[config.mk]
export PLATFORM = ihp-sg13g2
export DESIGN_NAME = csr_inst_loader
export DESIGN_NICKNAME = d
export VERILOG_FILES = /design/src/rtl/csr_inst_loader.sv
export SDC_FILE = /design/constraint.sdc
export NUM_CORES = 1
export LEC_CHECK = 0
export ABC_AREA = 1
export BUFFER_PORTS_ARGS = -buffer_cell sg13g2_buf_2
export CELL_PAD_IN_SITES_DETAIL_PLACEMENT = 0
export CELL_PAD_IN_SITES_GLOBAL_PLACEMENT = 2
export CORE_ASPECT_RATIO = 1.1
export CORE_MARGIN = 20
export CORE_UTILIZATION = 31
export DETAILED_ROUTE_END_ITERATION = 16
export PLACE_DENSITY = 0.85
export SLEW_MARGIN = 15
export SYNTH_ARGS = -nofsm -noshare
export SYNTH_HDL_FRONTEND = slang
export SYNTH_SLANG_ARGS = --single-unit
[constraint.sdc]
create_clock -name clk_i -period 2.9 [get_ports clk_i]
set_input_delay 0.435 -clock clk_i [delete_from_list [all_inputs] [get_ports clk_i]]
set_output_delay 0.435 -clock clk_i [all_outputs]
set_load 0.02 [all_outputs]
[src/rtl/csr_inst_loader.sv]
// CSR-bus initiator that streams instruction words into instruction memory through the CSR file.
// Define CSR_INST_LOADER_VERIFY_EN to read back and compare every word after it is written.
module csr_inst_loader #(
  parameter int unsigned CsrDataWidth = 32,
  parameter int unsigned CsrAddrWidth = 32,
  parameter int unsigned InstMemDepth = 1024,
  localparam int unsigned IdxW = $clog2(InstMemDepth) + 1
) (
  input  logic                    clk_i,
  input  logic                    rst_i,
  input  logic                    start_i,
  input  logic [IdxW-1:0]         num_inst_i,
  input  logic                    start_core_i,
  input  logic [CsrDataWidth-1:0] inst_data_i,
  input  logic                    inst_valid_i,
  output logic                    inst_ready_o,
  output logic [CsrAddrWidth-1:0] csr_req_addr_o,
  output logic [CsrDataWidth-1:0] csr_req_data_o,
  output logic                    csr_req_write_o,
  output logic                    csr_req_valid_o,
  input  logic                    csr_req_ready_i,
  input  logic [CsrDataWidth-1:0] csr_rsp_data_i,
  input  logic                    csr_rsp_valid_i,
  output logic                    csr_rsp_ready_o,
  output logic                    busy_o,
  output logic                    done_o,
  output logic                    err_o
);

  localparam logic [CsrAddrWidth-1:0] CoreSetRegAddr       = CsrAddrWidth'(0);
  localparam logic [CsrAddrWidth-1:0] InstCtrlRegAddr      = CsrAddrWidth'(3);
  localparam logic [CsrAddrWidth-1:0] InstWriteAddrRegAddr = CsrAddrWidth'(4);
  localparam logic [CsrAddrWidth-1:0] InstWriteDataRegAddr = CsrAddrWidth'(5);
  localparam int unsigned InstCtrlWriteModeBit = 0;
  localparam int unsigned CoreSetStartCoreBit  = 0;
`ifdef CSR_INST_LOADER_VERIFY_EN
  localparam logic [CsrAddrWidth-1:0] InstRddbgAddrRegAddr     = CsrAddrWidth'(6);
  localparam logic [CsrAddrWidth-1:0] InstInstAtAddrAddrRegAddr = CsrAddrWidth'(7);
  localparam int unsigned InstCtrlDbgModeBit = 1;
`endif

  typedef enum logic [3:0] {
    StIdle, StSetWm, StWrAddr, StFetch, StWrData, StRdAddr, StRdData, StClrWm, StStart, StDone
  } state_e;

  state_e                  state_q, state_d;
  logic                    wait_q, wait_d;  // request accepted, response outstanding
  logic [IdxW-1:0]         idx_q, idx_d;
  logic [IdxW-1:0]         num_q, num_d;
  logic                    start_core_q, start_core_d;
  logic [CsrDataWidth-1:0] word_q, word_d;
  logic                    err_q, err_d;
  logic                    req_state, rsp_hs, last_word;

  assign req_state = state_q inside {StSetWm, StWrAddr, StWrData, StRdAddr, StRdData, StClrWm,
                                     StStart};
  assign csr_req_valid_o = req_state & ~wait_q;
  assign csr_rsp_ready_o = req_state & wait_q;
  assign rsp_hs          = csr_rsp_ready_o & csr_rsp_valid_i;
  assign last_word       = (idx_q + IdxW'(1)) == num_q;
  assign busy_o          = (state_q != StIdle) && (state_q != StDone);
  assign done_o          = state_q == StDone;
  assign err_o           = err_q;

`ifdef CSR_INST_LOADER_VERIFY_EN
  assign csr_req_write_o = req_state && (state_q != StRdData);
`else
  assign csr_req_write_o = 1'b1;
  logic unused_rsp_data;
  assign unused_rsp_data = ^csr_rsp_data_i;
`endif

  always_comb begin
    state_d        = state_q;
    wait_d         = wait_q;
    idx_d          = idx_q;
    num_d          = num_q;
    start_core_d   = start_core_q;
    word_d         = word_q;
    err_d          = err_q;
    inst_ready_o   = 1'b0;
    csr_req_addr_o = '0;
    csr_req_data_o = '0;

    if (csr_req_valid_o && csr_req_ready_i) wait_d = 1'b1;
    if (rsp_hs) wait_d = 1'b0;

    case (state_q)
      StIdle, StDone: begin
        state_d = StIdle;
        if (start_i) begin
          num_d        = num_inst_i;
          start_core_d = start_core_i;
          idx_d        = '0;
          wait_d       = 1'b0;
          err_d        = 1'b0;
          if (num_inst_i > IdxW'(InstMemDepth)) begin
            err_d   = 1'b1;
            state_d = StDone;
          end else if (num_inst_i == '0) begin
            state_d = StDone;
          end else begin
            state_d = StSetWm;
          end
        end
      end
      StSetWm: begin
        csr_req_addr_o                       = InstCtrlRegAddr;
        csr_req_data_o[InstCtrlWriteModeBit] = 1'b1;
`ifdef CSR_INST_LOADER_VERIFY_EN
        csr_req_data_o[InstCtrlDbgModeBit]   = 1'b1;
`endif
        if (rsp_hs) state_d = StWrAddr;
      end
      StWrAddr: begin
        csr_req_addr_o = InstWriteAddrRegAddr;
        csr_req_data_o = CsrDataWidth'(idx_q);
        if (rsp_hs) state_d = StFetch;
      end
      StFetch: begin
        inst_ready_o = 1'b1;
        if (inst_valid_i) begin
          word_d  = inst_data_i;
          state_d = StWrData;
        end
      end
      StWrData: begin
        csr_req_addr_o = InstWriteDataRegAddr;
        csr_req_data_o = word_q;
        if (rsp_hs) begin
`ifdef CSR_INST_LOADER_VERIFY_EN
          state_d = StRdAddr;
`else
          idx_d   = idx_q + IdxW'(1);
          state_d = last_word ? StClrWm : StWrAddr;
`endif
        end
      end
`ifdef CSR_INST_LOADER_VERIFY_EN
      StRdAddr: begin
        csr_req_addr_o = InstRddbgAddrRegAddr;
        csr_req_data_o = CsrDataWidth'(idx_q);
        if (rsp_hs) state_d = StRdData;
      end
      StRdData: begin
        csr_req_addr_o = InstInstAtAddrAddrRegAddr;
        if (rsp_hs) begin
          if (csr_rsp_data_i != word_q) begin
            // Abandon remaining words and suppress the core start
            err_d   = 1'b1;
            state_d = StClrWm;
          end else begin
            idx_d   = idx_q + IdxW'(1);
            state_d = last_word ? StClrWm : StWrAddr;
          end
        end
      end
`endif
      StClrWm: begin
        csr_req_addr_o = InstCtrlRegAddr;
        if (rsp_hs) state_d = (start_core_q && !err_q) ? StStart : StDone;
      end
      StStart: begin
        csr_req_addr_o                      = CoreSetRegAddr;
        csr_req_data_o[CoreSetStartCoreBit] = 1'b1;
        if (rsp_hs) state_d = StDone;
      end
      default: state_d = StIdle;
    endcase
  end

  always_ff @(posedge clk_i) begin
    if (rst_i) begin
      state_q      <= StIdle;
      wait_q       <= 1'b0;
      idx_q        <= '0;
      num_q        <= '0;
      start_core_q <= 1'b0;
      word_q       <= '0;
      err_q        <= 1'b0;
    end else begin
      state_q      <= state_d;
      wait_q       <= wait_d;
      idx_q        <= idx_d;
      num_q        <= num_d;
      start_core_q <= start_core_d;
      word_q       <= word_d;
      err_q        <= err_d;
    end
  end

endmodule
======== Word-level counts from Yosys, hierarchy flattened ========
Index checks and enable logic that the tools add are counted.
storage, ports and cells
  register bits ........................... 61
  bits of input ports ..................... 82
  output and inout port bits .............. 71
  logic and storage cells ................. 71
cells by class
  $add $sub $neg .......................... 1
  $lt $le $gt $ge ......................... 1
  equal/unequal tests ..................... 18
  muxes and demuxes ....................... 24
  bitwise operators ....................... 4
  reduce and logical (&&, ||, !) cells .... 16
operator list
  cell                                                                    number
  31-bit case mux with 2 select lines                                     1
  4-bit two-way mux                                                       9
  4-bit case mux with 7 select lines                                      1
  11-bit two-way mux                                                      2
  11-bit case mux with 2 select lines                                     1
  4-bit by 3-bit equality test with 1-bit output (second input constant)  4
  2-bit != test (second input constant)                                   7
  11-bit by 1-bit adder with 11-bit output (second input constant)        1
  11-bit equality test                                                    1
  11-bit > comparator (second input constant)                             1
  11-bit logical NOT                                                      1
  3-bit case mux with 3 select lines                                      1
  4-bit by 2-bit equality test with 1-bit output (second input constant)  2
  4-bit equality test (second input constant)                             2
  1-bit two-way mux                                                       7
  7-bit nonzero test                                                      1
  6-bit AND reduction                                                     1
  2-bit OR reduction                                                      3
  4-bit by 1-bit equality test with 1-bit output (second input constant)  1
  4-bit logical NOT                                                       1
  4-bit != test (second input constant)                                   1
  2-bit AND reduction                                                     2
  4-bit nonzero test                                                      1
  1-bit bitwise AND                                                       3
  other kinds (7)                                                         9

======== Logic depth before layout (Yosys ltp) ========
Gate-level depths: netlist (run 1).
  depth in word-level cells ............... 8
  mapped depth ............................ 15
  mapped depth without buffers ............ 14

======== Worst setup path before layout (run 1) ========
OpenSTA, ideal clock, no wires.
  path kind ............................... reg-to-reg
  start point ............................. register state_q[0]
  end point ............................... register idx_q[9]
  library setup time ...................... 0.124 ns
  arrival ................................. 1.381 ns
  data required time ...................... 2.776 ns
  setup slack ............................. 1.396 ns
  cell stages (with the launch flop) ...... 11
  path buffers ............................ 1
  period minus slack after synthesis ...... 1.504 ns
  cell sequence ........................... dfrbpq_1 inv_1 nor4_1 a21oi_1 inv_1 nand2_1 inv_1 nor2_1 buf_4 a22oi_1 nor2_1
between the ends
  elaborated cells on any way between the ends .. 18
  those cells by class .................... eq/ne (10); mux (1); bitwise (2); reduce/logical (5)
RTL lines
  what                                                           line  source
  start: declaration                                             46    state_e state_q, state_d;
  start signal: assignment                                       174   state_q <= StIdle;
  start signal: assignment                                       182   state_q <= state_d;
  4-bit equality test (*)                                        --
  via done_o                                                     26    output logic done_o,
  2-bit OR reduction (*)                                         88    case (state_q)
  2-bit != test (no line) or 2-bit nonzero test (tied branches)  --
  3-bit AND reduction (no line)                                  --
  end signal: assignment                                         184   idx_q <= idx_d;
  end: declaration                                               48    logic [IdxW-1:0] idx_q, idx_d;
The timed path passes the listed nets; every way through them passes the cells marked *.
A chain may end at the register's enable or synchronous reset.

======== Worst setup path after layout (run 1) ========
  start point ............................. register state_q[1]
  end point ............................... output port csr_req_data_o[12]
between the ends
  word-level cells in the longest chain between the ends .. 2
  elaborated cells on any way between the ends .. 3
  those cells by class .................... eq/ne (2); mux (1)
ends and longest elaborated chain
  what                                                                                                              line  source
  4-bit by 3-bit equality test with 1-bit output or 4-bit by 2-bit equality test with 1-bit output (tied branches)  88
  31-bit case mux with 2 select lines (*)                                                                           88
  end: declaration                                                                                                  18    output logic [CsrDataWidth-1:0] csr_req_data_o,
Mark *: on every way between the ends. The rest lies on a longest branch, timed or not.

==> impl_metrics.json, run 1 <==
{
  "fp.dieH_um": 187.8,
  "totalWireLength_um": 13390,
  "clock-sinks": 61,
  "area_delta_synth_final_pct": 33.31,
  "cts_root_buffer": "buf_8",
  "rsz0062_at_grt": "no",
  "cp-end-kind": "primary output",
  "netlist.area_leader.share_pct": 48.51,
  "clk_path_buf_depth": 2,
  "drt-metal2-wl_um": 6944,
  "avgRoutedWirePerCell_um": 21.29,
  "initial_core_util_pct": 32.02,
  "die_x_um": 174.4,
  "fin_skew_ns": 0.007632,
  "worstPathMaxFanout": 8,
  "cts.clk_slew.worst_paths_ns": 0.03,
  "final_cell_count_no_fill": 629,
  "clk_latency_ns": 0.29,
  "post_cts_resized": 0,
  "worstMarginPinSlew_ns": 0.3050,
  "synth_most_common_cell": "inv_1",
  "first_iter_violations": 119,
  "finalHoldViolCount": 0,
  "critPathMostFrequentCell": "buf_1",
  "numCtsBuffers": 17,
  "drv_fanout": 1,
  "max_stage_delay_ns": 0.23,
  "cts_hold_buf": 0,
  "placed_cell_area_um2": 7446,
  "drv_cap": 0,
  "final_cell_area_um2": 8212,
  "setup_viol": 0,
  "antenna_found_initial": 0,
  "drt_first_pass_iters": 4,
  "cts_tree": "done",
  "synth_commonest_cells": "74 x inv_1, 61 x dfrbpq_1, 61 x o21ai_1",
  "cp_cell_sequence": "nor2_1, nand2_1, buf_1, buf_1, buf_1, nor2_1, buf_2",
  "row_count": 38,
  "report.final.slew_viol_count": 0,
  "power_density_nw_per_um2": 364.0,
  "ys_ff_latch": 61,
  "hpwlAfterDp_um": 11000,
  "grt_start_max_net_pins": 17,
  "period_share_pct": 68.75,
  "taps": 0,
  "cp-start-kind": "flip-flop",
  "die-area_um2": 32760,
  "crit_arrival_ns": 1.56,
  "fmax_mhz": 501.6,
  "route.metal3.wl_um": 6245,
  "ant_nets": 0,
  "relSlewSlack_pct": 87.84,
  "synth_seq_area_share_pct": 48.51,
  "avgSynthCellArea_um2": 13.60,
  "place.gp.congestion": 0.5439,
  "synth_largest_area_cell": "dfrbpq_1",
  "io_pins": 153,
  "port_buffers": 90,
  "synth_ff_type": "dfrbpq_1",
  "critical_path_class": "flip-flop to primary output",
  "violations": "fanout limit",
  "fin_util_pct": 42.69,
  "diodes": 0,
  "worst_path_max_delay_cell": "nand2_1",
  "via_count": 3106,
  "htree_num_levels": 4,
  "cts_setup_buffers": 0,
  "numPlacedInstances": 609,
  "grt_pass1_wl_um": 20740,
  "dr_wl_metal4_um": 203,
  "final.setup.tns_ns": 0,
  "cp_data_required_time_ns": 2.47,
  "drive_gt1_share_pct": 17.97,
  "min_path_type": "flip-flop to flip-flop",
  "core_um2": 19240,
  "status": "finished with violations",
  "p_leak_uw": 0.7179,
  "synthCells": 453,
  "grt_pass1_vias": 3241,
  "track_usage_pct": 5.661,
  "yosys_warnings": 1,
  "peakVddDrop_mv": 3.684,
  "fillers": 1266,
  "route.detailed.drc": 0,
  "gr-total-overflow": 0,
  "ys_top_cells_by_area": "dfrbpq_1 49%, o21ai_1 9.0%, a21oi_1 8.1%",
  "viasPerCell": 4.938,
  "syn_area_um2": 6160,
  "synth_cell_type_count": 25,
  "fin_crit_ns": 1.994,
  "nets": 710
}
power by group:
group	internal (uW)	switching (uW)	total, uW
logic	174	352	526
clock network	827	315	1140
registers	1290	32.9	1320
total	2290	699	2990
final timing paths:
check                                start                  to  slack [ns]  cells after the start
worst min register to register  word_q[29]          word_q[29]        0.29                      2
worst max-delay path            state_q[1]  csr_req_data_o[12]        0.91                      7
worst max register to register  state_q[3]            idx_q[9]        1.17                     15
worst min-delay path            word_q[29]          word_q[29]        0.29                      2
through the flow:
stage	worst slack, ns	total power, uW	hold WS (ns)
6_report	0.9063	2989	0.2902
3_5_place_dp	1.132	1863	0.2838
5_1_grt	0.7312	3130	0.3092
4_1_cts	0.8693	3019	0.2920
2_1_floorplan	1.396	1697	0.2693
3_3_place_gp	1.134	1854	0.2800
metal layers:
layer	global-route usage, %	part of all wire, %
Metal5	0	0
Metal4	0	1.5
Metal3	9.484	47
Metal2	13.60	52
flip-flops by register name (all words and copies together) (netlist names):
| register | count |
|---|---|
| start_core_q | 1 |
| num_q | 11 |
| state_q | 4 |
| idx_q | 11 |
| word_q | 32 |
| err_o | 1 |
| wait_q | 1 |
placed cells by master, fill, tap and decap left out, types with 3 or more instances in the layout:
master | Yosys | layout
a21oi_1 | 55 | 55
a22oi_1 | 8 | 8
buf_1 | 50 | 29
buf_16 | 0 | 16
buf_2 | 1 | 90
dfrbpq_1 | 61 | 61
inv_1 | 74 | 77
nand2_1 | 47 | 47
nand2b_1 | 3 | 3
nand3_1 | 11 | 11
nor2_1 | 45 | 45
nor3_1 | 5 | 5
nor4_1 | 4 | 4
o21ai_1 | 61 | 61
tiehi | 1 | 62
tielo | 1 | 29
xnor2_1 | 14 | 14
final cells by class:
| class | count | area, um^2 | share of cell area, % |
|---|---|---|---|
| multi-input cells | 263 | 2361 | 28.75 |
| clock inverters | 3 | 16.33 | 0.1989 |
| inverters | 75 | 410.1 | 4.993 |
| clock buffers | 17 | 749.3 | 9.125 |
| repair buffers | 119 | 1027 | 12.51 |
| flip-flops and latches | 61 | 2988 | 36.39 |
| tie cells | 91 | 660.4 | 8.042 |
cell families (layout without fill, tap and decap cells):
| family | after synthesis | count (layout) | share of synthesized area, % |
|---|---|---|---|
| flip-flops | 61 | 61 | 48.51 |
| buffers and inverters | 127 | 214 | 12.93 |
| AO/OA/AOI/OAI | 125 | 125 | 18.70 |
| AND/OR/NAND/NOR | 122 | 122 | 15.85 |
| other | 2 | 91 | 0.2357 |
| XOR/XNOR | 16 | 16 | 3.770 |
worst max-delay path, delay by kind of cell (launching register included):
family | cells | cell delay [ns]
buffers and inverters | 4 | 0.59
and+or+nand+nor | 3 | 0.45
DFF | 1 | 0.22
Power figures use the tool's default switching activity.
==> run 2: changes to the inputs <==
- CORE_UTILIZATION: 31 -> 29
- PLACE_DENSITY: 0.85 -> 0.8
- clock period: 2.9 -> 2 ns (I/O delays scaled with it)
==> impl_metrics.json, run 2 (synthesized netlist as in run 1, its figures left out) <==
{
  "report.final.slew_viol_count": 0,
  "gr-total-overflow": 0,
  "period_share_pct": 91.21,
  "htree_num_levels": 4,
  "grt_start_max_net_pins": 17,
  "place.gp.congestion": 0.5156,
  "p_int_uw": 3324,
  "cp-start-kind": "flip-flop",
  "fin_crit_ns": 1.824,
  "numCtsBuffers": 17,
  "clock-sinks": 61,
  "cts_root_buffer": "buf_8",
  "power_frac_clock_pct": 38.1,
  "nets": 715,
  "p_sw_share_pct": 23.32,
  "fillers": 1351,
  "route.metal3.wl_um": 6331,
  "totalWireLength_um": 13560,
  "final_cell_area_um2": 8270,
  "rsz0062_at_grt": "no",
  "cp_data_required_time_ns": 1.70,
  "drv_fanout": 1,
  "largest_register_ffs": 32,
  "core_um2": 20450,
  "first_iter_violations": 109,
  "p_leak_uw": 0.7930,
  "cts_setup_buffers": 0,
  "io_pins": 153,
  "power_density_nw_per_um2": 524.3,
  "taps": 0,
  "cts_tree": "done",
  "die_x_um": 179.0,
  "track_usage_pct": 5.490,
  "initial_core_util_pct": 30.12,
  "dr_wl_metal4_um": 76,
  "clk_latency_ns": 0.29,
  "critical_path_class": "flip-flop to primary output",
  "final_cell_count_no_fill": 634,
  "violations": "fanout limit",
  "via_count": 3029,
  "row_count": 39,
  "pwr-share-seq_pct": 44.2,
  "max_stage_delay_ns": 0.21,
  "grt_pass1_wl_um": 21170,
  "die-area_um2": 34510,
  "combPwrFrac_pct": 17.7,
  "worstMarginPinSlew_ns": 0.2872,
  "top_regs": "word_q (32), idx_q (11), num_q (11)",
  "viasPerCell": 4.778,
  "clk_path_buf_depth": 2,
  "numPlacedInstances": 614,
  "antenna_found_initial": 0,
  "placed_cell_area_um2": 7501,
  "area_delta_synth_final_pct": 34.26,
  "crit_arrival_ns": 1.52,
  "p_sw_uw": 1011,
  "postLayoutSetupSlackWorst_ns": 0.1759,
  "drt_first_pass_iters": 4,
  "min_path_type": "primary input to flip-flop",
  "fin_skew_ns": 0.002752,
  "hpwlAfterDp_um": 11350,
  "status": "finished with violations",
  "worstPathMaxFanout": 8,
  "pre_cts_ws_ns": 0.2898,
  "peakVddDrop_mv": 5.091,
  "drv_cap": 0,
  "cp-end-kind": "primary output",
  "grt_pass1_vias": 3361,
  "ant_nets": 0,
  "fp.dieH_um": 192.9,
  "final_cell_mix": "91 x buf_2, 77 x inv_1, 62 x tiehi",
  "fmax_mhz": 548.2,
  "route.detailed.drc": 0,
  "cts.clk_slew.worst_paths_ns": 0.03,
  "drive_gt1_share_pct": 18.30,
  "finalHoldViolCount": 0,
  "power_uw": 4336,
  "final_common_cell": "buf_2",
  "avgRoutedWirePerCell_um": 21.39,
  "relSlewSlack_pct": 88.55,
  "critPathMostFrequentCell": "buf_1",
  "setup_viol": 0,
  "diodes": 0,
  "worst_path_max_delay_cell": "dfrbpq_1",
  "port_buffers": 90,
  "drt-metal2-wl_um": 7153,
  "top_register": "word_q",
  "cp_cell_sequence": "nor2_1, nand2_2, buf_1, buf_1, buf_1, nor2_1, buf_2",
  "final.setup.tns_ns": 0
}
[run 2: changes by cell type in the layout (fill, tap and decap cells not counted)]
cell / delta
buf_1: +3
buf_2: +1
buf_8: +1
nand2_1: -1
nand2_2: +1
[run 2: per-layer routing]
| metal | vias up | GRT usage (%) | share of wire, % |
|---|---|---|---|
| Metal5 | - | 0 | 0 |
| Metal4 | 0 | 0 | 0.56 |
| Metal3 | 18 | 9.315 | 47 |
| Metal2 | 1278 | 13.02 | 53 |
| Metal1 | 1733 | - | - |
[run 2: final cells by class]
type                       instances  area, um^2  share of cell area, %
clock inverter                     3       16.33                 0.1975
inverter                          75       410.1                  4.958
sequential                        61        2988                  36.13
tie                               91       660.4                  7.986
timing repair buffer             124        1081                  13.08
multi-input combinational        263        2364                  28.59
clock buffer                      17       749.3                  9.061
[run 2: timing repair]
item | CTS | global route
gates resized for setup | 0 | 1
hold buffers | 0 | 0
setup endpoints to repair | 0 | 9
[run 2: power by group through the flow]
stage               Clock, uW  Sequential, uW  Combinational (uW)
floorplan                   0            1920                 540
global placement            0            1930                 776
detailed placement          0            1930                 779
CTS                      1690            1920                 782
global route             1740            1930                 894
finish                   1650            1920                 770
[run 2: final timing paths]
path | end | from | slack, ns | cells after the start
worst max register to register | state_q[2] | idx_q[0] | 0.29 | 8
worst min register to register | word_q[25] | word_q[25] | 0.29 | 2
worst max-delay path | csr_req_data_o[16] | state_q[1] | 0.18 | 7
worst min-delay path | err_o | rst_i | 0.19 | 2
[run 2: critical path, delay by kind of cell (launching register included)]
kind	cells	cell delay, ns
DFF	1	0.21
buffers and inverters	4	0.63
and+or+nand+nor	3	0.39
[run 2: stage by stage]
| step | utilization (%) | hold slack (ns) |
|---|---|---|
| detailed placement | 36.68 | 0.2838 |
| global route | 40.44 | 0.2053 |
| global placement | 36.68 | 0.2795 |
| finish | 40.44 | 0.1909 |
| floorplan | - | 0.2693 |
| CTS | 40.42 | 0.1913 |
==> run 3: changes to the inputs <==
--- a/config.mk
+++ b/config.mk
@@ -14,4 +14,5 @@
 export CORE_UTILIZATION = 29
 export DETAILED_ROUTE_END_ITERATION = 16
+export GPL_ROUTABILITY_DRIVEN = 0
 export PLACE_DENSITY = 0.8
 export SLEW_MARGIN = 15
==> constraint.sdc (replaced) <==
create_clock -name clk_i -period 2 [get_ports clk_i]
set_input_delay 0.3 -clock clk_i [delete_from_list [all_inputs] [get_ports clk_i]]
set_output_delay 0.3 -clock clk_i [all_outputs]
set_load 0.1 [all_outputs]
==> impl_metrics.json, run 3 (synthesized netlist as in run 1, its figures left out) <==
{
  "fp.dieH_um": 192.9,
  "grt_start_max_net_pins": 17,
  "grt_pass1_wl_um": 21430,
  "grt.busiest_layer": "Metal2",
  "cts_root_buffer": "buf_8",
  "setup_viol": 0,
  "drive_gt1_share_pct": 19.38,
  "rsz0062_at_grt": "no",
  "gr-total-overflow": 0,
  "drv_cap": 0,
  "final_cell_area_um2": 8432,
  "die-area_um2": 34510,
  "max_stage_delay_ns": 0.21,
  "placed_cell_area_um2": 7546,
  "totalWireLength_um": 13930,
  "grt_pass1_vias": 3350,
  "peakVddDrop_mv": 25.43,
  "power_uw": 4847,
  "worstPathMaxFanout": 7,
  "relSlewSlack_pct": 90.77,
  "core_um2": 20450,
  "port_buffers": 90,
  "drt_first_pass_iters": 4,
  "finalHoldViolCount": 0,
  "worstMarginPinSlew_ns": 0.2316,
  "antenna_found_initial": 0,
  "hpwlAfterDp_um": 11500,
  "numCtsBuffers": 17,
  "via_count": 3091,
  "cp_data_required_time_ns": 1.70,
  "cts_tree": "done",
  "ant_nets": 0,
  "p_leak_uw": 0.7830,
  "metal3_usage_pct": 9.172,
  "top_regs": "word_q (32), idx_q (11), num_q (11)",
  "report.final.slew_viol_count": 0,
  "die_x_um": 179.0,
  "first_iter_violations": 131,
  "min_path_type": "primary input to flip-flop",
  "critical_path_class": "flip-flop to primary output",
  "period_share_pct": 89.94,
  "track_usage_pct": 5.611,
  "cp_cell_sequence": "nor2_1, nand2_2, buf_1, buf_1, o21ai_1, buf_4",
  "final_cell_mix": "88 x buf_2, 74 x inv_1, 62 x tiehi",
  "fillers": 1353,
  "fmax_mhz": 555.9,
  "fin_skew_ns": 0.004689,
  "avgRoutedWirePerCell_um": 21.43,
  "cts.clk_slew.worst_paths_ns": 0.03,
  "cts_hold_buf": 0,
  "status": "finished with violations",
  "metal2_usage_pct": 13.75,
  "largest_register_ffs": 32,
  "violations": "fanout limit",
  "clk_latency_ns": 0.29,
  "power_density_nw_per_um2": 574.9,
  "grtUsagemetal4_pct": 0,
  "nets": 719,
  "top_register": "word_q",
  "viasPerCell": 4.755,
  "htree_num_levels": 4,
  "clk_path_buf_depth": 2,
  "cts_setup_buffers": 0,
  "cp-start-kind": "flip-flop",
  "taps": 0,
  "initial_core_util_pct": 30.12,
  "final_common_cell": "buf_2",
  "crit_arrival_ns": 1.50,
  "row_count": 39,
  "route.detailed.drc": 0,
  "cp-end-kind": "primary output",
  "area_delta_synth_final_pct": 36.88,
  "drv_fanout": 1,
  "worst_path_max_delay_cell": "buf_4",
  "clock-sinks": 61,
  "critPathMostFrequentCell": "buf_1",
  "io_pins": 153,
  "fin_crit_ns": 1.799,
  "diodes": 0
}
## run 3: cell types whose count changed in the layout (fill, tap and decap cells not counted), sizes merged
| cell | change |
|---|---|
| buf | +16 |
## run 3: area by class of cell
class	count	area (um^2)	area share (%)
clock buffers	29	836.4	9.920
clock inverters	3	16.33	0.1937
inverters	75	415.5	4.928
multi-input cells	263	2384	28.28
flip-flops and latches	61	2994	35.51
tie cells	91	660.4	7.833
repair buffers	128	1125	13.34
## run 3: stage by stage
stage	setup TNS, ns	utilization, %	setup WS (ns)	hold WS, ns	std cells
floorplan	-0.1462	-	-0.01200	0.2693	542
global placement	0	36.90	0.3396	0.2785	618
detailed placement	0	36.90	0.3161	0.2837	618
CTS	0	41.07	0.02325	0.1898	650
global route	0	41.23	0.01190	0.1893	650
finish	0	41.23	0.2012	0.1986	650
## run 3: path summary, 6_finish.rpt
path	start	cells after the start	slack (ns)	endpoint
hold / removal	rst_i	2	0.20	idx_q[4]
setup reg to reg	state_q[2]	15	0.33	idx_q[10]
hold reg to reg	word_q[12]	2	0.29	word_q[12]
setup / recovery	state_q[1]	6	0.20	csr_req_data_o[5]
## run 3: metal layers
| metal | wire (um) | share of wire [%] |
|---|---|---|
| Metal2 | 7506 | 54 |
| Metal3 | 6363 | 46 |
| Metal4 | 59 | 0.42 |
| Metal5 | 0 | 0 |
## run 3: critical path: cells and delay by family, from the launching register on
| kind | cells | cell delay [ns] |
|---|---|---|
| compound gates | 1 | 0.15 |
| flops | 1 | 0.20 |
| buf+inv | 3 | 0.54 |
| simple gates | 2 | 0.32 |
## run 3: timing repair
item                                    CTS  global route
endpoints found under the hold margin     0             0
resized for setup                         0             7
endpoints found under the setup margin    0            11
## run 3: where the power goes
group	internal [uW]	switching, uW
logic	272	901
clock network	1270	482
registers	1870	52.7
total	3410	1440
